The PDK used here is IHP SG13G2 with a modified .lib file: the timing, capacitance and power values were changed, while the .lef, .gds and wire RC files are unchanged. All results below are for the modified .lib, and differ from what the original PDK gives.

### config.mk
export PLATFORM = ihp-sg13g2
export DESIGN_NAME = fetch_stage
export DESIGN_NICKNAME = d
export VERILOG_FILES = /design/src/rtl/fetch_stage_pkg.sv /design/src/rtl/fetch_buffer.sv /design/src/rtl/fetch_stage.sv
export SDC_FILE = /design/constraint.sdc
export NUM_CORES = 1
export LEC_CHECK = 0
export BUFFER_PORTS_ARGS = -buffer_cell sg13g2_buf_2
export CELL_PAD_IN_SITES_DETAIL_PLACEMENT = 0
export CELL_PAD_IN_SITES_GLOBAL_PLACEMENT = 2
export CORE_ASPECT_RATIO = 0.9
export CORE_MARGIN = 20
export CORE_UTILIZATION = 40
export CTS_BUF_LIST = sg13g2_buf_8
export DETAILED_ROUTE_END_ITERATION = 7
export LIB_FILES = /design/modified/sg13g2_stdcell_typ_1p20V_25C.lib
export PLACE_DENSITY_LB_ADDON = 0.1
export SLEW_MARGIN = 20
export SYNTH_ARGS = -nofsm -noshare
export SYNTH_HDL_FRONTEND = slang
export SYNTH_SLANG_ARGS = --single-unit
export TNS_END_PERCENT = 10
### constraint.sdc
create_clock -name clk -period 2 [get_ports clk]
set_clock_uncertainty 0.1 [all_clocks]
set_input_delay 0.6 -clock clk [delete_from_list [all_inputs] [get_ports clk]]
set_output_delay 0.6 -clock clk [all_outputs]
set_load 0.05 [all_outputs]
### src/rtl/fetch_stage_pkg.sv
// Shared types and constants for the instruction fetch stage: FSM states,
// buffer entry layout and PC arithmetic helpers.
package fetch_stage_pkg;

    typedef enum logic [1:0] {
        IDLE = 2'd0,
        REQ  = 2'd1,
        WAIT = 2'd2
    } fetch_state_e;

    localparam logic [31:0] PC_STEP          = 32'd4;
    localparam logic [31:0] DEFAULT_RESET_PC = 32'h0000_0000;

    typedef struct packed {
        logic [31:0] pc;
        logic [31:0] word;
    } fetch_entry_t;

    function automatic logic [31:0] align_word(input logic [31:0] addr);
        return addr & ~32'h0000_0003;
    endfunction

endpackage

### src/rtl/fetch_buffer.sv
// Synchronous FIFO of {pc, word} entries with a single-cycle flush.
// Storage is not reset; only pointers and occupancy are.
module fetch_buffer
    import fetch_stage_pkg::*;
#(
    parameter int DEPTH = 2
) (
    input  logic                   clk,
    input  logic                   reset,
    input  logic                   flush,
    input  logic                   push,
    input  fetch_entry_t           push_entry,
    input  logic                   pop,
    output fetch_entry_t           head,
    output logic                   empty,
    output logic                   full,
    output logic [$clog2(DEPTH):0] count
);

    localparam int PTR_W = $clog2(DEPTH);
    localparam int CNT_W = PTR_W + 1;

    fetch_entry_t     mem [DEPTH];
    logic [PTR_W-1:0] rd_ptr;
    logic [PTR_W-1:0] wr_ptr;
    logic             do_push;
    logic             do_pop;

    assign empty = (count == '0);
    assign full  = (count == CNT_W'(DEPTH));

    // Flush beats both push and pop; a push into a full buffer needs a pop.
    assign do_pop  = pop && !empty && !flush;
    assign do_push = push && (!full || do_pop) && !flush;

    always_ff @(posedge clk or posedge reset) begin
        if (reset) begin
            rd_ptr <= '0;
            wr_ptr <= '0;
            count  <= '0;
        end else if (flush) begin
            rd_ptr <= '0;
            wr_ptr <= '0;
            count  <= '0;
        end else begin
            if (do_push) wr_ptr <= wr_ptr + PTR_W'(1);
            if (do_pop)  rd_ptr <= rd_ptr + PTR_W'(1);
            case ({do_push, do_pop})
                2'b10:   count <= count + CNT_W'(1);
                2'b01:   count <= count - CNT_W'(1);
                default: count <= count;
            endcase
        end
    end

    always_ff @(posedge clk) begin
        if (do_push) mem[wr_ptr] <= push_entry;
    end

    assign head = mem[rd_ptr];

endmodule

### src/rtl/fetch_stage.sv
// Instruction fetch: one-outstanding-request memory FSM feeding a small
// instruction buffer. Define FETCH_STALL_CNT_EN to add the stall_count output.
module fetch_stage
    import fetch_stage_pkg::*;
#(
    parameter logic [31:0] RESET_PC  = DEFAULT_RESET_PC,
    parameter int          BUF_DEPTH = 2
) (
    input  logic        clk,
    input  logic        reset,
    input  logic        redirect,
    input  logic [31:0] redirect_pc,
    output logic        imem_req_valid,
    input  logic        imem_req_ready,
    output logic [31:0] imem_addr,
    input  logic        imem_rsp_valid,
    input  logic [31:0] imem_rdata,
    output logic        inst_valid,
    input  logic        inst_ready,
    output logic [31:0] inst_data,
    output logic [31:0] program_counter
`ifdef FETCH_STALL_CNT_EN
    ,
    output logic [31:0] stall_count
`endif
);

    localparam int CNT_W = $clog2(BUF_DEPTH) + 1;

    fetch_state_e     state;
    logic [31:0]      fetch_pc;
    logic [31:0]      pend_pc;
    logic             discard;
    logic             buf_push;
    logic             buf_pop;
    logic             buf_empty;
    logic             buf_full;
    logic [CNT_W-1:0] buf_count;
    logic [CNT_W-1:0] occ_next;
    logic             space_after;
    logic             in_flight;
    fetch_entry_t     push_entry;
    fetch_entry_t     head;

    assign imem_addr  = fetch_pc;
    assign inst_valid = !buf_empty;

    assign buf_pop    = inst_valid && inst_ready && !redirect;
    assign buf_push   = (state == WAIT) && imem_rsp_valid && !discard && !redirect;
    assign push_entry = '{pc: pend_pc, word: imem_rdata};

    always_comb begin
        occ_next = buf_count;
        if (buf_push) occ_next = occ_next + CNT_W'(1);
        if (buf_pop)  occ_next = occ_next - CNT_W'(1);
    end

    assign space_after = (occ_next < CNT_W'(BUF_DEPTH));

    // A request handed over on the redirect edge still returns a word that must be dropped.
    assign in_flight = ((state == WAIT) && !imem_rsp_valid) ||
                       ((state == REQ) && imem_req_ready);

    always_ff @(posedge clk or posedge reset) begin
        if (reset) begin
            state          <= IDLE;
            fetch_pc       <= RESET_PC;
            discard        <= 1'b0;
            imem_req_valid <= 1'b0;
        end else if (redirect) begin
            fetch_pc <= align_word(redirect_pc);
            if (in_flight) begin
                state          <= WAIT;
                discard        <= 1'b1;
                imem_req_valid <= 1'b0;
            end else begin
                state          <= REQ;
                discard        <= 1'b0;
                imem_req_valid <= 1'b1;
            end
        end else begin
            case (state)
                IDLE: begin
                    if (!buf_full) begin
                        state          <= REQ;
                        imem_req_valid <= 1'b1;
                    end
                end
                REQ: begin
                    if (imem_req_ready) begin
                        state          <= WAIT;
                        imem_req_valid <= 1'b0;
                        fetch_pc       <= fetch_pc + PC_STEP;
                    end
                end
                WAIT: begin
                    if (imem_rsp_valid) begin
                        discard <= 1'b0;
                        if (space_after) begin
                            state          <= REQ;
                            imem_req_valid <= 1'b1;
                        end else begin
                            state          <= IDLE;
                            imem_req_valid <= 1'b0;
                        end
                    end
                end
                default: begin
                    state          <= IDLE;
                    imem_req_valid <= 1'b0;
                end
            endcase
        end
    end

    always_ff @(posedge clk) begin
        if ((state == REQ) && imem_req_ready) pend_pc <= fetch_pc;
    end

    fetch_buffer #(
        .DEPTH(BUF_DEPTH)
    ) u_buffer (
        .clk       (clk),
        .reset     (reset),
        .flush     (redirect),
        .push      (buf_push),
        .push_entry(push_entry),
        .pop       (buf_pop),
        .head      (head),
        .empty     (buf_empty),
        .full      (buf_full),
        .count     (buf_count)
    );

    // Buffer storage is never reset, so an empty buffer shows the reset-style values.
    assign inst_data       = buf_empty ? 32'h0 : head.word;
    assign program_counter = buf_empty ? fetch_pc : head.pc;

`ifdef FETCH_STALL_CNT_EN
    always_ff @(posedge clk or posedge reset) begin
        if (reset) begin
            stall_count <= 32'h0;
        end else if (inst_ready && !inst_valid && (stall_count != 32'hFFFF_FFFF)) begin
            stall_count <= stall_count + 32'd1;
        end
    end
`endif

endmodule

### ihp-sg13g2_excerpts/config.mk
# From ihp-sg13g2/config.mk (excerpt)
# The design's config.mk overrides what is set with ?=.
export DONT_USE_CELLS += \
sg13g2_lgcp_1 \
sg13g2_sighold \
sg13g2_slgcp_1 \
sg13g2_dfrbp_2
export CORE_MARGIN ?= 17.5
export PLACE_DENSITY ?= 0.65
export MIN_ROUTING_LAYER    ?= Metal2
export MAX_ROUTING_LAYER    ?= Metal5
### ihp-sg13g2_excerpts/tech.lef
# From ihp-sg13g2/lef/sg13g2_tech.lef (excerpt)
LAYER Metal1
  TYPE ROUTING ;
  DIRECTION HORIZONTAL ;
  PITCH 0.42 ;
  WIDTH 0.16 ;
END Metal1
LAYER Metal2
  TYPE ROUTING ;
  DIRECTION VERTICAL ;
  PITCH 0.48 ;
  WIDTH 0.20 ;
END Metal2
LAYER Metal3
  TYPE ROUTING ;
  DIRECTION HORIZONTAL ;
  PITCH 0.42 ;
  WIDTH 0.20 ;
END Metal3
LAYER Metal4
  TYPE ROUTING ;
  DIRECTION VERTICAL ;
  PITCH 0.48 ;
  WIDTH 0.20 ;
END Metal4
LAYER Metal5
  TYPE ROUTING ;
  DIRECTION HORIZONTAL ;
  PITCH 0.42 ;
  WIDTH 0.20 ;
END Metal5
# From ihp-sg13g2/lef/sg13g2_stdcell.lef (excerpt)
SITE CoreSite
  CLASS CORE ;
  SIZE 0.48 BY 3.78 ;
END CoreSite
### ihp-sg13g2_excerpts/setRC.tcl
# From ihp-sg13g2/setRC.tcl (excerpt)
# Resistance in kohm and capacitance in pF, per um of wire. Final timing uses extracted values instead.
set_layer_rc -layer Metal2 -resistance 2.53519E-03 -capacitance 1.69121E-04
set_layer_rc -layer Metal3 -resistance 1.54329E-03 -capacitance 1.82832E-04
set_layer_rc -layer Metal4 -resistance 6.31424E-04 -capacitance 1.66454E-04
set_layer_rc -layer Metal5 -resistance 6.84051E-04 -capacitance 8.57431E-05
set_wire_rc -signal -resistance 2.07259E-03 -capacitance 1.73072E-04
set_wire_rc -clock -resistance 2.48603E-03 -capacitance 1.44812E-04
### ihp-sg13g2_excerpts/modified/cells.lib
/* modified .lib (not the original values) */
/* Excerpt of the modified library that the flow read. Cells: for some kinds of gate, the type with
   the most instances after synthesis of the first run. Some cells of the worst setup path after
   layout of the first run are included. Some of that path's arcs have their delay table, with only
   the index points near the path's slews and loads. Of an arc's conditions, only those that set its
   delay on the path are kept. Further tables are examples, with their first few index points only.
   Everything else is left out. */
/* /design/modified/sg13g2_stdcell_typ_1p20V_25C.lib (modified) */
library (sg13g2_stdcell_typ_1p20V_25C) {
  delay_model : table_lookup;
  capacitive_load_unit (1,pf);
  leakage_power_unit : "1pW";
  time_unit : "1ns";
  voltage_unit : "1V";
  nom_voltage : 1.2;
  power_lut_template (POWER_7x7ds1) {
    variable_1 : input_transition_time;
    variable_2 : total_output_net_capacitance;
  }
  lu_table_template (TIMING_DELAY_7x7ds1) {
    variable_1 : input_net_transition;
    variable_2 : total_output_net_capacitance;
  }
  power_lut_template (passive_POWER_7x1ds1) {
    variable_1 : input_transition_time;
  }
  cell (sg13g2_a21oi_1) {
    area : 9.072;
    cell_leakage_power : 130.504;
    pin (Y) {
      direction : "output";
      function : "!((A1*A2)+B1)";
      max_capacitance : 0.3;
      timing () {
        related_pin : "A1";
        timing_sense : negative_unate;
        timing_type : combinational;
        cell_rise (TIMING_DELAY_7x7ds1) {
          index_1 ("0.0186, 0.0966");
          index_2 ("0.001, 0.0234");
          values ( \
            "0.0398737, 0.151898", \
            "0.0617506, 0.179488" \
          );
        }
      }
    }
    pin (A1) {
      direction : "input";
      capacitance : 0.00382768;
    }
    pin (A2) {
      direction : "input";
      capacitance : 0.00387285;
    }
    pin (B1) {
      direction : "input";
      capacitance : 0.00365543;
    }
  }
  cell (sg13g2_and2_1) {
    area : 9.072;
    cell_leakage_power : 156.875;
    pin (X) {
      direction : "output";
      function : "(A*B)";
      max_capacitance : 0.3;
      timing () {
        related_pin : "A";
        timing_sense : positive_unate;
        timing_type : combinational;
        cell_rise (TIMING_DELAY_7x7ds1) {
          index_1 ("0.0186, 0.0966, 0.174");
          index_2 ("0.001, 0.0234");
          values ( \
            "0.0643086, 0.13103", \
            "0.0955326, 0.163198", \
            "0.116023, 0.184489" \
          );
        }
      }
    }
    pin (A) {
      direction : "input";
      capacitance : 0.00284767;
    }
    pin (B) {
      direction : "input";
      capacitance : 0.00284045;
    }
  }
  cell (sg13g2_buf_1) {
    area : 7.2576;
    cell_leakage_power : 122.452;
    pin (X) {
      direction : "output";
      function : "A";
      max_capacitance : 0.3;
    }
    pin (A) {
      direction : "input";
      capacitance : 0.00221812;
    }
  }
  cell (sg13g2_buf_16) {
    area : 45.36;
    pin (X) {
      direction : "output";
      function : "A";
      max_capacitance : 4.8;
      timing () {
        related_pin : "A";
        timing_sense : positive_unate;
        timing_type : combinational;
        cell_rise (TIMING_DELAY_7x7ds1) {
          index_1 ("0.0186, 0.0966, 0.174");
          index_2 ("0.001, 0.3744, 0.624");
          values ( \
            "0.0722008, 0.167625, 0.224464", \
            "0.120757, 0.217721, 0.27444", \
            "0.152254, 0.251818, 0.308285" \
          );
        }
      }
    }
    pin (A) {
      direction : "input";
      capacitance : 0.0167089;
    }
  }
  cell (sg13g2_dfrbpq_1) {
    area : 48.9888;
    cell_leakage_power : 449.254;
    pin (Q) {
      direction : "output";
      function : "IQ";
      max_capacitance : 0.3;
    }
    pin (CLK) {
      direction : "input";
      capacitance : 0.00240962;
      internal_power () {
        rise_power (passive_POWER_7x1ds1) {
          index_1 ("0.0186, 0.0966, 0.174");
          values ( \
            "0.0135876, 0.0131124, 0.0131449" \
          );
        }
      }
    }
    pin (D) {
      direction : "input";
      capacitance : 0.00123507;
    }
    pin (RESET_B) {
      direction : "input";
      capacitance : 0.00442539;
    }
    ff (IQ,IQN) {
      clear : "RESET_B'";
      clocked_on : "CLK";
      next_state : "D";
    }
  }
  cell (sg13g2_dfrbpq_2) {
    area : 50.8032;
    pin (Q) {
      direction : "output";
      function : "IQ";
      max_capacitance : 0.6;
      timing () {
        related_pin : "CLK";
        timing_sense : non_unate;
        timing_type : rising_edge;
        cell_fall (TIMING_DELAY_7x7ds1) {
          index_1 ("0.0186, 0.0966, 0.174");
          index_2 ("0.001, 0.0468");
          values ( \
            "0.150116, 0.206252", \
            "0.183936, 0.240007", \
            "0.206719, 0.262786" \
          );
        }
      }
    }
    pin (CLK) {
      direction : "input";
      capacitance : 0.00241778;
    }
    pin (D) {
      direction : "input";
      capacitance : 0.00123825;
    }
    pin (RESET_B) {
      direction : "input";
      capacitance : 0.00446373;
    }
    ff (IQ,IQN) {
      clear : "RESET_B'";
      clocked_on : "CLK";
      next_state : "D";
    }
  }
  cell (sg13g2_inv_1) {
    area : 5.4432;
    cell_leakage_power : 45.3623;
    pin (Y) {
      direction : "output";
      function : "!(A)";
      max_capacitance : 0.3;
      timing () {
        related_pin : "A";
        timing_sense : negative_unate;
        timing_type : combinational;
        cell_rise (TIMING_DELAY_7x7ds1) {
          index_1 ("0.0186, 0.0966, 0.174");
          index_2 ("0.001, 0.0234");
          values ( \
            "0.0236494, 0.0976314", \
            "0.0458084, 0.146486", \
            "0.0568782, 0.185185" \
          );
        }
      }
    }
    pin (A) {
      direction : "input";
      capacitance : 0.00324022;
    }
  }
  cell (sg13g2_mux2_1) {
    area : 18.144;
    cell_leakage_power : 189.681;
    pin (X) {
      direction : "output";
      function : "(!S*A0)+(S*A1)";
      max_capacitance : 0.3;
      timing () {
        related_pin : "A0";
        timing_sense : positive_unate;
        timing_type : combinational;
        cell_rise (TIMING_DELAY_7x7ds1) {
          index_1 ("0.0186, 0.0966");
          index_2 ("0.001, 0.0234");
          values ( \
            "0.0715415, 0.135491", \
            "0.103701, 0.167952" \
          );
        }
      }
      internal_power () {
        related_pin : "S";
        rise_power (POWER_7x7ds1) {
          index_1 ("0.0186, 0.0966");
          index_2 ("0.001, 0.0234");
          values ( \
            "0.0105291, 0.0109705", \
            "0.0104231, 0.0108422" \
          );
        }
      }
    }
    pin (A0) {
      direction : "input";
      capacitance : 0.00325324;
    }
    pin (A1) {
      direction : "input";
      capacitance : 0.00337499;
    }
    pin (S) {
      direction : "input";
      capacitance : 0.00590886;
    }
  }
  cell (sg13g2_nand2_1) {
    area : 7.2576;
    cell_leakage_power : 83.683;
    pin (Y) {
      direction : "output";
      function : "!(A*B)";
      max_capacitance : 0.3;
      internal_power () {
        related_pin : "B";
        rise_power (POWER_7x7ds1) {
          index_1 ("0.0186, 0.0966, 0.174");
          index_2 ("0.001, 0.0234, 0.039");
          values ( \
            "0.00234014, 0.00251714, 0.00248753", \
            "0.00215713, 0.00235383, 0.00236007", \
            "0.0022967, 0.00227985, 0.00232437" \
          );
        }
      }
    }
    pin (A) {
      direction : "input";
      capacitance : 0.0034054;
    }
    pin (B) {
      direction : "input";
      capacitance : 0.00351418;
    }
  }
  cell (sg13g2_nand2_2) {
    area : 10.8864;
    pin (Y) {
      direction : "output";
      function : "!(A*B)";
      max_capacitance : 0.6;
      timing () {
        related_pin : "B";
        timing_sense : negative_unate;
        timing_type : combinational;
        cell_fall (TIMING_DELAY_7x7ds1) {
          index_1 ("0.0186, 0.0966");
          index_2 ("0.001, 0.0468");
          values ( \
            "0.0452787, 0.1798", \
            "0.0774299, 0.229707" \
          );
        }
      }
    }
    pin (A) {
      direction : "input";
      capacitance : 0.00659811;
    }
    pin (B) {
      direction : "input";
      capacitance : 0.00674149;
    }
  }
  cell (sg13g2_nor2_2) {
    area : 10.8864;
    pin (Y) {
      direction : "output";
      function : "!(A+B)";
      max_capacitance : 0.3;
      timing () {
        related_pin : "A";
        timing_sense : negative_unate;
        timing_type : combinational;
        cell_rise (TIMING_DELAY_7x7ds1) {
          index_1 ("0.0186, 0.0966");
          index_2 ("0.0234, 0.039, 0.0648");
          values ( \
            "0.0839004, 0.119732, 0.17873", \
            "0.108149, 0.14461, 0.203942" \
          );
        }
      }
    }
    pin (A) {
      direction : "input";
      capacitance : 0.00737022;
    }
    pin (B) {
      direction : "input";
      capacitance : 0.00711749;
    }
  }
  cell (sg13g2_nor2b_1) {
    area : 9.072;
    cell_leakage_power : 106.812;
    pin (Y) {
      direction : "output";
      function : "!(A+!B_N)";
      max_capacitance : 0.3;
    }
    pin (A) {
      direction : "input";
      capacitance : 0.00371282;
    }
    pin (B_N) {
      direction : "input";
      capacitance : 0.00287773;
    }
  }
  cell (sg13g2_o21ai_1) {
    area : 9.072;
    cell_leakage_power : 168.431;
    pin (Y) {
      direction : "output";
      function : "!((A1+A2)*B1)";
      max_capacitance : 0.3;
      timing () {
        related_pin : "B1";
        timing_sense : negative_unate;
        timing_type : combinational;
        when : "(!A1 * A2)";
        cell_rise (TIMING_DELAY_7x7ds1) {
          index_1 ("0.0186, 0.0966");
          index_2 ("0.001, 0.0234, 0.039");
          values ( \
            "0.0296188, 0.117365, 0.176451", \
            "0.056491, 0.166399, 0.22677" \
          );
        }
      }
    }
    pin (A1) {
      direction : "input";
      capacitance : 0.00428187;
    }
    pin (A2) {
      direction : "input";
      capacitance : 0.00424256;
    }
    pin (B1) {
      direction : "input";
      capacitance : 0.00407623;
    }
  }
  cell (sg13g2_or3_1) {
    area : 12.7008;
    cell_leakage_power : 91.4423;
    pin (X) {
      direction : "output";
      function : "(A+B+C)";
      max_capacitance : 0.3;
      timing () {
        related_pin : "A";
        timing_sense : positive_unate;
        timing_type : combinational;
        cell_rise (TIMING_DELAY_7x7ds1) {
          index_1 ("0.0186, 0.0966, 0.174");
          index_2 ("0.001, 0.0234");
          values ( \
            "0.0613286, 0.125587", \
            "0.10017, 0.164803", \
            "0.126577, 0.192248" \
          );
        }
      }
    }
    pin (A) {
      direction : "input";
      capacitance : 0.00217915;
    }
    pin (B) {
      direction : "input";
      capacitance : 0.00212321;
    }
    pin (C) {
      direction : "input";
      capacitance : 0.00201859;
    }
  }
  cell (sg13g2_tiehi) {
    area : 7.2576;
    cell_leakage_power : 67.3567;
    pin (L_HI) {
      direction : "output";
      function : "1";
    }
  }
  cell (sg13g2_xor2_1) {
    area : 14.5152;
    cell_leakage_power : 234.718;
    pin (X) {
      direction : "output";
      function : "(A^B)";
      max_capacitance : 0.3;
      timing () {
        related_pin : "A";
        timing_sense : non_unate;
        timing_type : combinational;
        cell_rise (TIMING_DELAY_7x7ds1) {
          index_1 ("0.0186, 0.0966");
          index_2 ("0.001, 0.0234, 0.039");
          values ( \
            "0.0745823, 0.242147, 0.356912", \
            "0.110921, 0.284184, 0.399322" \
          );
        }
      }
    }
    pin (A) {
      direction : "input";
      capacitance : 0.00614744;
    }
    pin (B) {
      direction : "input";
      capacitance : 0.0054951;
    }
  }
}
(results with the modified .lib)
Cells and area after synthesis of the first run, for the excerpt's cell types --
Cells by type:
- dfrbpq_1 | number 191, total area 9356.9 um^2
- mux2_1 | number 152, total area 2757.9 um^2
- nand2_1 | number 104, total area 754.8 um^2
- a21oi_1 | number 66, total area 598.8 um^2
- o21ai_1 | number 66, total area 598.8 um^2
- buf_1 | number 38, total area 275.8 um^2
- nor2b_1 | number 28, total area 254.0 um^2
- xor2_1 | number 25, total area 362.9 um^2
- inv_1 | number 15, total area 81.6 um^2
- and2_1 | number 3, total area 27.2 um^2
- or3_1 | number 1, total area 12.7 um^2
- nor2_2 | number 1, total area 10.9 um^2
- tiehi | number 1, total area 7.3 um^2
- other types (23) | number 144, total area 1885.1 um^2
- total | number 835, total area 16984.6 um^2

Worst setup path after layout of the first run, arc by arc --
With extracted wires. A load is pins plus wire; the timer also models wire resistance, so a delay can differ from the table's value at that load.
Launch: path type reg-to-output, launch clock arrival 0.4091 ns
Arc by arc:
- dfrbpq_2 | pins CLK to Q, edges rise to fall, wire delay to the input 0.0000 ns, input slew 0.0389 ns, load capacitance 0.0129 pF, arc delay 0.1734 ns
- nor2_2 | pins A to Y, edges fall to rise, wire delay to the input 0.0001 ns, input slew 0.0296 ns, load capacitance 0.0344 pF, arc delay 0.1126 ns
- buf_8 | pins A to X, edges rise to rise, wire delay to the input 0.0004 ns, input slew 0.1226 ns, load capacitance 0.0755 pF, arc delay 0.1688 ns
- buf_16 | pins A to X, edges rise to rise, wire delay to the input 0.0026 ns, input slew 0.0679 ns, load capacitance 0.0521 pF, arc delay 0.1158 ns
- nand2_2 | pins B to Y, edges rise to fall, wire delay to the input 0.0005 ns, input slew 0.0366 ns, load capacitance 0.0047 pF, arc delay 0.0640 ns
- o21ai_1 | pins B1 to Y, edges fall to rise, wire delay to the input 0.0000 ns, input slew 0.0744 ns, load capacitance 0.0188 pF, arc delay 0.1309 ns
- buf_8 | pins A to X, edges rise to rise, wire delay to the input 0.0005 ns, input slew 0.2417 ns, load capacitance 0.0524 pF, arc delay 0.2001 ns
At the end point: arrival 1.3794 ns, data required time 1.3000 ns, slack -0.0794 ns

(results with the modified .lib)
==> qor.yml, run 1 <==
p_comb_share_pct: 18.1
violations: "fanout limit, setup timing"
final_hold_viol_count: 0
dp_hpwl_microns: 25600
cts.sinks: 191
numPortBuffers: 161
netlist_area_sq_mm: 0.0170
placementRows: 51
critPathSlowestCell: "buf_8"
drive_above_1_share_pct: 24.7
h-tree-depth: 5
maxCapViolCount: 0
cts-root-buf: "buf_8"
max_stage_delay_ns: 0.20
startpoint_type: "register"
metal4_length_microns: 262
p_sw_share_pct: 18.6
fin_crit_sh_pct: 104
wl_per_cell_microns: 26.2
die_w_microns: 257
critPathLaunch: "u_buffer.count[0]"
critPathRequiredTime_ns: 1.30
holdWs_ns: 0.180
status: "finished with violations"
path_buf_inv: 3
rr_startpoint: "imem_addr[2]"
post-route-util_pct: 53.6
ir_drop_mv: 8.77
relSlewSlack_pct: 82.2
regArea_sq_mm: 0.00936
netlist_instances: 835
finalSetupViolCount: 53
postSynthAreaPerCell_sq_um: 20.3
nWellTaps: 0
antennaDiodeCount: 0
ff2ff_setup_slack_ns: 0.18
max-clock-path-buffers: 3
drc_errors: 0
clk_latency_ns: 0.41
die_h_microns: 235
ys_ff_latch: 191
r2r_cells: 6
antenna_found_initial: 0
fmax_mhz: 481
grt_setup_unrepaired: "true"
fin_nets: 1322
ant_nets: 0
core_area_sq_mm: 0.0418
cts_buffers: 49
synth_common_cells: "dfrbpq_1 (191), mux2_1 (152), nand2_1 (104), a21oi_1 (66), o21ai_1 (66)"
min_path_type: "register to register"
synth_area_leaders: "dfrbpq_1 (55%), mux2_1 (16%), nand2_1 (4.4%), buf_8 (4.0%), a21oi_1 (3.5%)"
viasPerCell: 5.19
sequentialPowerShare_pct: 61.7
crit_family: "buffers and inverters"
start_util_pct: 40.6
synth_cell_types: 36
num_vias: 6497
path_cells: "nor2_2 -> buf_8 -> buf_16 -> nand2_2 -> o21ai_1 -> buf_8"
wl_metal3_microns: 14900
post-route-min-period_ns: 2.08
worst_slack_ns: -0.0794
grt_max_degree: 17
globalRouteOverflowTotal: 0
worst_pin_slew_ns: 0.446
gp_congestion: 0.506
firstDrtPassIters: 4
worstPathArrival_ns: 1.38
dieArea_sq_mm: 0.0606
r2r_end: "imem_addr[23]"
cp-end-kind: "output pin"
wl_metal2_microns: 17600
n_fill_cell: 2298
yosysTopAreaCell: "dfrbpq_1"
drtIter0Drc: 157
drv_fanout: 1
cts_tree: "done"
internal_power_mw: 11.2
p_leak_nw: 1550
cpMostUsedCell: "buf_8"
clkPwrFrac_pct: 20.2
seq_area_frac_synth_pct: 55.1
crit_type: "register to output pin"
path_clk_slew_ns: 0.04
track_usage_pct: 7.26
synth_most_common_cell: "dfrbpq_1"
routed_wirelength_microns: 32800
multi_input_area_sq_mm: 0.00652
yosysWarnings: 1
synth_top_area_share_pct: 55.1
finalMaxSlewViolations: 0
endpoint: "program_counter[31]"
ios: 168
p_per_area_mw_per_mm2: 613
synth_flop_cell: "dfrbpq_1"
syn2layout_area_growth_pct: 32.0
cp_max_fo: 8
switching_power_mw: 2.55
grt_pass1_vias: 7144
cp.depth: 6
grt_pass1_wl_microns: 50100
## kinds of logic after synthesis
| kind of cell | Yosys count | share of synthesized area (%) |
|---|---|---|
| and+or+nand+nor | 228 | 11.5 |
| DFF | 191 | 55.1 |
| muxes | 153 | 16.4 |
| AOI/OAI and AO/OA | 135 | 7.29 |
| buffers and inverters | 94 | 6.97 |
| xor gates and xnor gates | 32 | 2.73 |
| other | 2 | 0.0855 |
## registers in the layout, summed over array words and instances, names as in the netlist
signal	cells
discard	1
u_buffer.wr_ptr	1
u_buffer.count	2
u_buffer.rd_ptr	1
imem_req_valid	1
pend_pc	30
imem_addr	30
u_buffer.mem	124
state	1
## power groups by stage
stage          Combinational (mW)  Clock (mW)  Sequential [mW]
2_1_floorplan                1.70           0             8.52
3_3_place_gp                 2.22           0             8.55
3_5_place_dp                 2.23           0             8.56
4_1_cts                      2.46        2.83             8.49
5_1_grt                      2.69        2.98             8.56
6_report                     2.49        2.77             8.47
## layout by cell type, fill, tap and decap left out, drive strengths merged, types with 2 or more instances in the layout
cell type  instances
buf              338
dfrbpq           191
tiehi            154
mux2             153
nand2            104
o21ai             66
a21oi             66
nand2b            35
nor2b             28
xor2              25
nand3             16
inv               16
nor2              11
nor3              11
nand4             10
xnor2              7
tielo              4
nor4               4
and2               3
and3               2
a221oi             2
## worst min path at each step
stage                     cells after the start                 end                from  slack (ns)
after floorplan                               2             discard             discard        0.15
after global placement                        2             discard             discard        0.17
after detailed placement                      2             discard             discard        0.17
after CTS                                     2             discard             discard        0.18
after global routing                          1  u_buffer.mem[1][2]  u_buffer.mem[1][2]        0.19
final                                         2             discard             discard        0.18
## repair_timing
action / CTS / global route
endpoints found under the hold margin: 0 / 0
resized for setup: 161 / 31
pin swaps: 11 / 5
hold buffers: 0 / 0
endpoints found under the setup margin: 63 / 63
setup buffers: 2 / 2
## worst reg2reg max path, stage delays in order (launching register included)
cell and delay [ns]:
dfrbpq_1 0.25, nand3_1 0.45, nor3_2 0.25, buf_8 0.19
nand4_1 0.17, xor2_1 0.19, o21ai_1 0.11
## layout make-up
type	count	share of cell area, %
tie cells	158	5.12
clock buffers	49	5.16
repair buffers	289	18.4
inverters	15	0.389
flip-flops and latches	191	41.8
multi-input cells	548	29.1
clock inverters	1	0.0243
## per-layer routing
metal,GRT usage (%),part of all wire [%]
Metal2,17.3,54
Metal3,12.2,45
Metal5,0,0
Metal4,0.0362,0.80
## per-stage QoR
step	TNS, ns	power, mW	cell area [sq um]	setup WS (ns)	std cells
5_1_grt	-9.83	14.2	22400	-0.211	1251
3_3_place_gp	-0.342	10.8	19900	-0.0668	1197
3_5_place_dp	-0.452	10.8	19900	-0.0935	1197
6_report	-2.28	13.7	22400	-0.0794	1251
4_1_cts	-5.21	13.8	22100	-0.128	1249
2_1_floorplan	-0.0954	10.2	18100	-0.00433	991
No activity file was read; power rests on OpenSTA's default activity.
==> run 2, diff against run 1 <==
CORE_UTILIZATION = 36   (was 40)
clock period = 1.7 ns   (was 2 ns; I/O delays follow)
(results with the modified .lib)
==> run 2 against run 1 <==
  * Register-to-register slack lost 0.15 ns
  * Highest routed layer unchanged
  * First-iteration DRC count grew 58%
  * Worst hold slack lost 0.0073 ns
  * Sequential share of layout area shrank 2.2 points
  * Combinational power grew 28%
  * Via count grew 1.3%
  * Wire length grew 3.4%
  * Critical path depth is the same
  * The run still ends with fanout limit, setup timing unresolved
  * Final cell count grew 1.7%
  * Largest power group unchanged
  * Power grew 20%
  * Count of clock-buffer cells in the layout is the same
==> qor.yml, run 2 (synthesized netlist as in run 1, its figures left out) <==
drtIter0Drc: 248  # +58%
globalRouteOverflowTotal: 0  # unchanged
drv_fanout: 1  # unchanged
nWellTaps: 0  # unchanged
cts_buffers: 49  # unchanged
crit_type: "register to output pin"
p_leak_nw: 1780  # +15%
final_hold_viol_count: 0  # unchanged
p_per_area_mw_per_mm2: 694  # +13%
mostFrequentLayoutCell: "dfrbpq_1"
worst_pin_slew_ns: 0.391  # -0.0550 ns
firstDrtPassIters: 4  # unchanged
drive_above_1_share_pct: 29.0  # +4.3 points
grt_pass1_vias: 7349  # +2.9%
p_sw_share_pct: 18.9  # +0.38 points
p_comb_share_pct: 19.4  # +1.3 points
drc_errors: 0  # unchanged
antennaDiodeCount: 0  # unchanged
ant_nets: 0  # unchanged
h-tree-depth: 5  # unchanged
final_cell_mix: "dfrbpq_1 (187), buf_8 (160), tiehi (154), mux2_1 (152), buf_2 (110)"
fin_crit_sh_pct: 118
place_ws_ns: -0.243  # -0.150 ns
violations: "fanout limit, setup timing"
clk_latency_ns: 0.41  # about the same
cp_max_fo: 8  # unchanged
die_h_microns: 246  # +4.5%
dieArea_sq_mm: 0.0662  # +9.3%
worst_slack_ns: -0.302  # -0.223 ns
metal4_length_microns: 118  # -55%
cp-end-kind: "output pin"
grt_max_degree: 17  # unchanged
antenna_found_initial: 0  # unchanged
relSlewSlack_pct: 84.4  # +2.2 points
sequentialPowerShare_pct: 60.6  # -1.1 points
top_register: "u_buffer.mem"
final_cells: 1272  # +1.7%
worstPathArrival_ns: 1.39  # about the same
fmax_mhz: 499
n_fill_cell: 2565  # +12%
internal_power_mw: 13.3  # +19%
viasPerCell: 5.17  # -0.39%
gp_congestion: 0.513  # +1.5%
ir_drop_mv: 9.48  # +8.0%
max-clock-path-buffers: 3  # unchanged
post-route-min-period_ns: 2.00
cts_tree: "done"
num_vias: 6580  # +1.3%
grt_pass1_wl_microns: 52000  # +3.7%
ios: 168  # unchanged
track_usage_pct: 6.83  # -0.43 points
clkPwrFrac_pct: 20.0  # -0.2 points
startpoint_type: "register"
cts-root-buf: "buf_8"
largest_register_ffs: 124  # unchanged
min_path_type: "register to register"
path_clk_slew_ns: 0.04  # about the same
placementRows: 53  # +3.9%
place_inst: 1216  # +1.6%
critPathRequiredTime_ns: 1.09  # -0.21 ns
wl_metal2_microns: 18500  # +5.2%
finalSetupViolCount: 63  # +19%
wl_metal3_microns: 15200  # +2.3%
numPortBuffers: 161  # unchanged
finalMaxSlewViolations: 0  # unchanged
routed_wirelength_microns: 33900  # +3.4%
die_w_microns: 269  # +4.6%
cts.sinks: 191  # unchanged
core_area_sq_mm: 0.0458  # +9.4%
start_util_pct: 37.1  # -3.5 points
grt_setup_unrepaired: "true"
post-route-util_pct: 51.7  # -1.9 points
cts_hold_buf: 0  # unchanged
switching_power_mw: 3.11  # +22%
tns_ns: -14.98  # -12.71 ns
status: "finished with violations"
syn2layout_area_growth_pct: 39.2
maxCapViolCount: 0  # unchanged
fin_nets: 1343  # +1.6%
dp_hpwl_microns: 26400  # +3.1%
wl_per_cell_microns: 26.6  # +1.7%
run 2: routing by layer:
layer / track usage, % / part of all wire, % / vias up
Metal1: - / - / 3719
Metal2: 16.4 / 55 / 2843
Metal3: 11.4 / 45 / 18
Metal4: 0.0259 / 0.35 / 0
Metal5: 0 / 0 / -
run 2: final timing paths:
| path | from | to | slack [ns] | cells past startpoint |
|---|---|---|---|---|
| min in group asynchronous | reset | imem_addr[24] | 0.37 | 2 |
| setup / recovery | u_buffer.count[0] | program_counter[25] | -0.30 | 6 |
| hold / removal | discard | discard | 0.17 | 2 |
| hold reg to reg | discard | discard | 0.17 | 2 |
| max in group asynchronous | reset | discard | 0.73 | 4 |
| setup reg to reg | imem_addr[13] | imem_addr[19] | 0.03 | 6 |
run 2: critical path: stages (launching register included):
cell	delay (ns)
dfrbpq_2	0.17
nor2_2	0.15
buf_16	0.18
buf_16	0.12
buf_16	0.10
o21ai_1	0.10
buf_8	0.15
run 2: cell type report:
type	instances	area, sq um	area share, %
Sequential cell	191	9360	39.6
Clock inverter	1	5.44	0.0230
Clock buffer	49	1160	4.89
Tie cell	158	1150	4.85
Multi-Input combinational cell	548	6670	28.2
Timing Repair Buffer	310	5210	22.0
Inverter	15	94.3	0.399
run 2: power by group through the flow:
stage / sequential [mW] / combinational (mW) / clock, mW
after floorplan: 10.0 / 2.05 / 0
after global routing: 10.1 / 3.45 / 3.54
after detailed placement: 10.0 / 2.76 / 0
after CTS: 9.96 / 3.09 / 3.35
final: 9.95 / 3.18 / 3.28
after global placement: 10.0 / 2.75 / 0
run 2: what timing repair did:
item / in CTS / in global routing
setup buffers: 3 / 3
resized for setup: 181 / 72
pin swaps: 25 / 6
setup endpoints to repair: 65 / 183
run 2: through the flow:
| stage | hold WS [ns] | cell area (sq um) | total power [mW] |
|---|---|---|---|
| global placement | 0.163 | 20600 | 12.8 |
| detailed placement | 0.163 | 20600 | 12.8 |
| CTS | 0.161 | 23200 | 16.4 |
| floorplan | 0.152 | 18300 | 12.1 |
| finish | 0.173 | 23600 | 16.4 |
| global route | 0.140 | 23600 | 17.1 |
==> run 3, diff against run 2 <==
GPL_TIMING_DRIVEN = 0   (was not set)
(results with the modified .lib)
==> run 3 against run 2 <==
  * The flow still finishes with violations (fanout limit, setup timing)
  * Non-clock buffer count down 14
  * Sequential cell count is the same
  * Power rose by 0.52%
  * Global-route usage rose by 1.0 points
  * Worst hold slack improved by 0.00096 ns
  * Largest cell class unchanged
==> qor.yml, run 3 (synthesized netlist as in run 1, its figures left out) <==
status: "finished with violations"
violations: "fanout limit, setup timing"
hold_depth: 2  # unchanged
clk_latency_ns: 0.41  # about the same
placementRows: 53  # unchanged
max_stage_delay_ns: 0.21  # +0.03 ns
cts_buffers: 49  # unchanged
relSlewSlack_pct: 79.2  # -5.2 points
multi_input_area_sq_mm: 0.00658  # -1.3%
sequentialPowerShare_pct: 60.3  # -0.3 points
n_fill_cell: 2578  # +0.51%
crit_type: "register to output pin"
grt_setup_unrepaired: "true"
cp_max_fo: 8  # unchanged
min_path_type: "register to register"
viasPerCell: 5.38  # +4.0%
switching_power_mw: 3.18  # +2.4%
p_per_area_mw_per_mm2: 711  # +2.4%
cts-root-buf: "buf_8"
firstDrtPassIters: 4  # unchanged
cts_hold_buf: 0  # unchanged
path_cells: "buf_8 -> buf_16 -> buf_1 -> buf_8 -> nand2b_1 -> a21oi_2 -> buf_4"
tns_ns: -32.72  # -17.74 ns
start_util_pct: 37.1  # unchanged
cpMostUsedCell: "buf_8"
antennaDiodeCount: 0  # unchanged
cts_tree: "done"
worst_pin_slew_ns: 0.521  # +0.129 ns
finalMaxSlewViolations: 0  # unchanged
place_inst: 1205  # -0.90%
critPathSlowestCell: "dfrbpq_2"
finish.instance_area_sq_mm: 0.0232  # -1.8%
final_cell_mix: "dfrbpq_1 (184), tiehi (154), mux2_1 (152), buf_8 (144), buf_2 (109)"
grt_pass1_wl_microns: 58300  # +12%
startpoint_type: "register"
ant_nets: 0  # unchanged
mostFrequentLayoutCell: "dfrbpq_1"
cp-end-kind: "output pin"
cts.sinks: 191  # unchanged
die_w_microns: 269  # unchanged
maxCapViolCount: 0  # unchanged
p_leak_nw: 1800  # +1.0%
drtIter0Drc: 199  # -20%
core_area_sq_mm: 0.0458  # unchanged
final_hold_viol_count: 0  # unchanged
numPortBuffers: 160  # -0.62%
ir_drop_mv: 21.7  # +130%
track_usage_pct: 7.85  # +1.0 points
fmax_mhz: 461  # -7.6%
nWellTaps: 0  # unchanged
p_comb_share_pct: 19.7  # +0.3 points
antenna_found_initial: 0  # unchanged
internal_power_mw: 13.3  # about the same
max-clock-path-buffers: 3  # unchanged
grt_pass1_vias: 7573  # +3.0%
finalSetupViolCount: 174  # +180%
post-route-min-period_ns: 2.17  # +0.165 ns
grt_max_degree: 17  # unchanged
top_register: "u_buffer.mem"
clkPwrFrac_pct: 20.0  # about the same
r2r_cells: 11  # +5
path_clk_slew_ns: 0.04  # about the same
die_h_microns: 246  # unchanged
p_sw_share_pct: 19.3  # +0.35 points
regArea_sq_mm: 0.00937  # about the same
worst_slack_ns: -0.467  # -0.165 ns
drv_fanout: 1  # unchanged
fin_crit_sh_pct: 127  # +9.7 points
fin_nets: 1329  # -1.0%
wl_per_cell_microns: 31.3  # +18%
globalRouteOverflowTotal: 0  # unchanged
gp_congestion: 0.512  # -0.29%
holdWs_ns: 0.174  # +0.000964 ns
routed_wirelength_microns: 39400  # +16%
syn2layout_area_growth_pct: 36.6
drc_errors: 0  # unchanged
dieArea_sq_mm: 0.0662  # unchanged
worstPathArrival_ns: 1.56  # +0.17 ns
largest_register_ffs: 124  # unchanged
postPlaceCellArea_sq_mm: 0.0201  # -2.4%
critPathRequiredTime_ns: 1.09  # about the same
drive_above_1_share_pct: 27.9  # -1.1 points
final_cells: 1258  # -1.1%
num_vias: 6765  # +2.8%
dp_hpwl_microns: 30300  # +15%
h-tree-depth: 5  # unchanged
ios: 168  # unchanged
[run 3: cell count changes in the layout (fill, tap and decap cells not counted), moves of 2 or more]
| cell | before | now |
|---|---|---|
| buf_4 | 15 | 36 |
| buf_1 | 52 | 36 |
| buf_8 | 160 | 144 |
| nand2_1 | 88 | 102 |
| nand2_2 | 16 | 2 |
| a21oi_1 | 34 | 43 |
| a21oi_2 | 32 | 23 |
| buf_16 | 22 | 18 |
| dfrbpq_1 | 187 | 184 |
| dfrbpq_2 | 4 | 7 |
| nor3_1 | 9 | 7 |
| nor3_2 | 2 | 4 |
[run 3: path summary, 6_finish.rpt]
path	startpoint	endpoint	slack (ns)
hold / removal	discard	discard	0.17
setup / recovery	u_buffer.rd_ptr	inst_data[21]	-0.47
max in group asynchronous	reset	imem_addr[3]	0.41
hold reg to reg	discard	discard	0.17
min in group asynchronous	reset	imem_addr[26]	0.63
setup reg to reg	imem_req_valid	imem_addr[30]	-0.16
[run 3: cell type report]
class / count / area share [%]
Clock inverter: 1 / 0.0235
Multi-Input combinational cell: 548 / 28.4
Timing Repair Buffer: 220 / 14.9
Sequential cell: 191 / 40.4
Buffer: 76 / 6.07
Tie cell: 158 / 4.94
Clock buffer: 49 / 4.98
Inverter: 15 / 0.375
[run 3: what timing repair did]
action | in CTS | in global routing
gates resized for setup | 256 | 19
setup endpoints to repair | 247 | 222
setup buffers | 5 | 1
pin swaps | 24 | 9
[run 3: per-stage QoR]
step	power (mW)	utilization, %	setup WS, ns
floorplan	12.1	-	-0.0500
global placement	12.8	43.1	-0.618
detailed placement	12.9	44.0	-1.35
CTS	16.6	50.4	-0.534
global route	17.1	50.7	-0.611
finish	16.5	50.7	-0.467
[run 3: power by group through the flow]
stage | Sequential [mW] | Clock, mW | Combinational (mW)
finish | 9.96 | 3.30 | 3.25
global route | 10.1 | 3.55 | 3.49
CTS | 9.96 | 3.37 | 3.24
detailed placement | 10.0 | 0 | 2.81
global placement | 10.0 | 0 | 2.74
floorplan | 10.0 | 0 | 2.05
[run 3: critical path, delay by kind of cell (launching register included)]
kind | cells | cell delay (ns)
AO/OA/AOI/OAI | 1 | 0.08
AND/OR/NAND/NOR | 1 | 0.15
buffers and inverters | 5 | 0.71
flip-flops | 1 | 0.21
[run 3: routing by layer]
metal	up-vias	track usage, %	wire length (microns)
Metal5	-	0	0
Metal4	0	0	152
Metal3	33	13.0	17600
Metal2	3046	19.1	21600
Metal1	3686	-	-
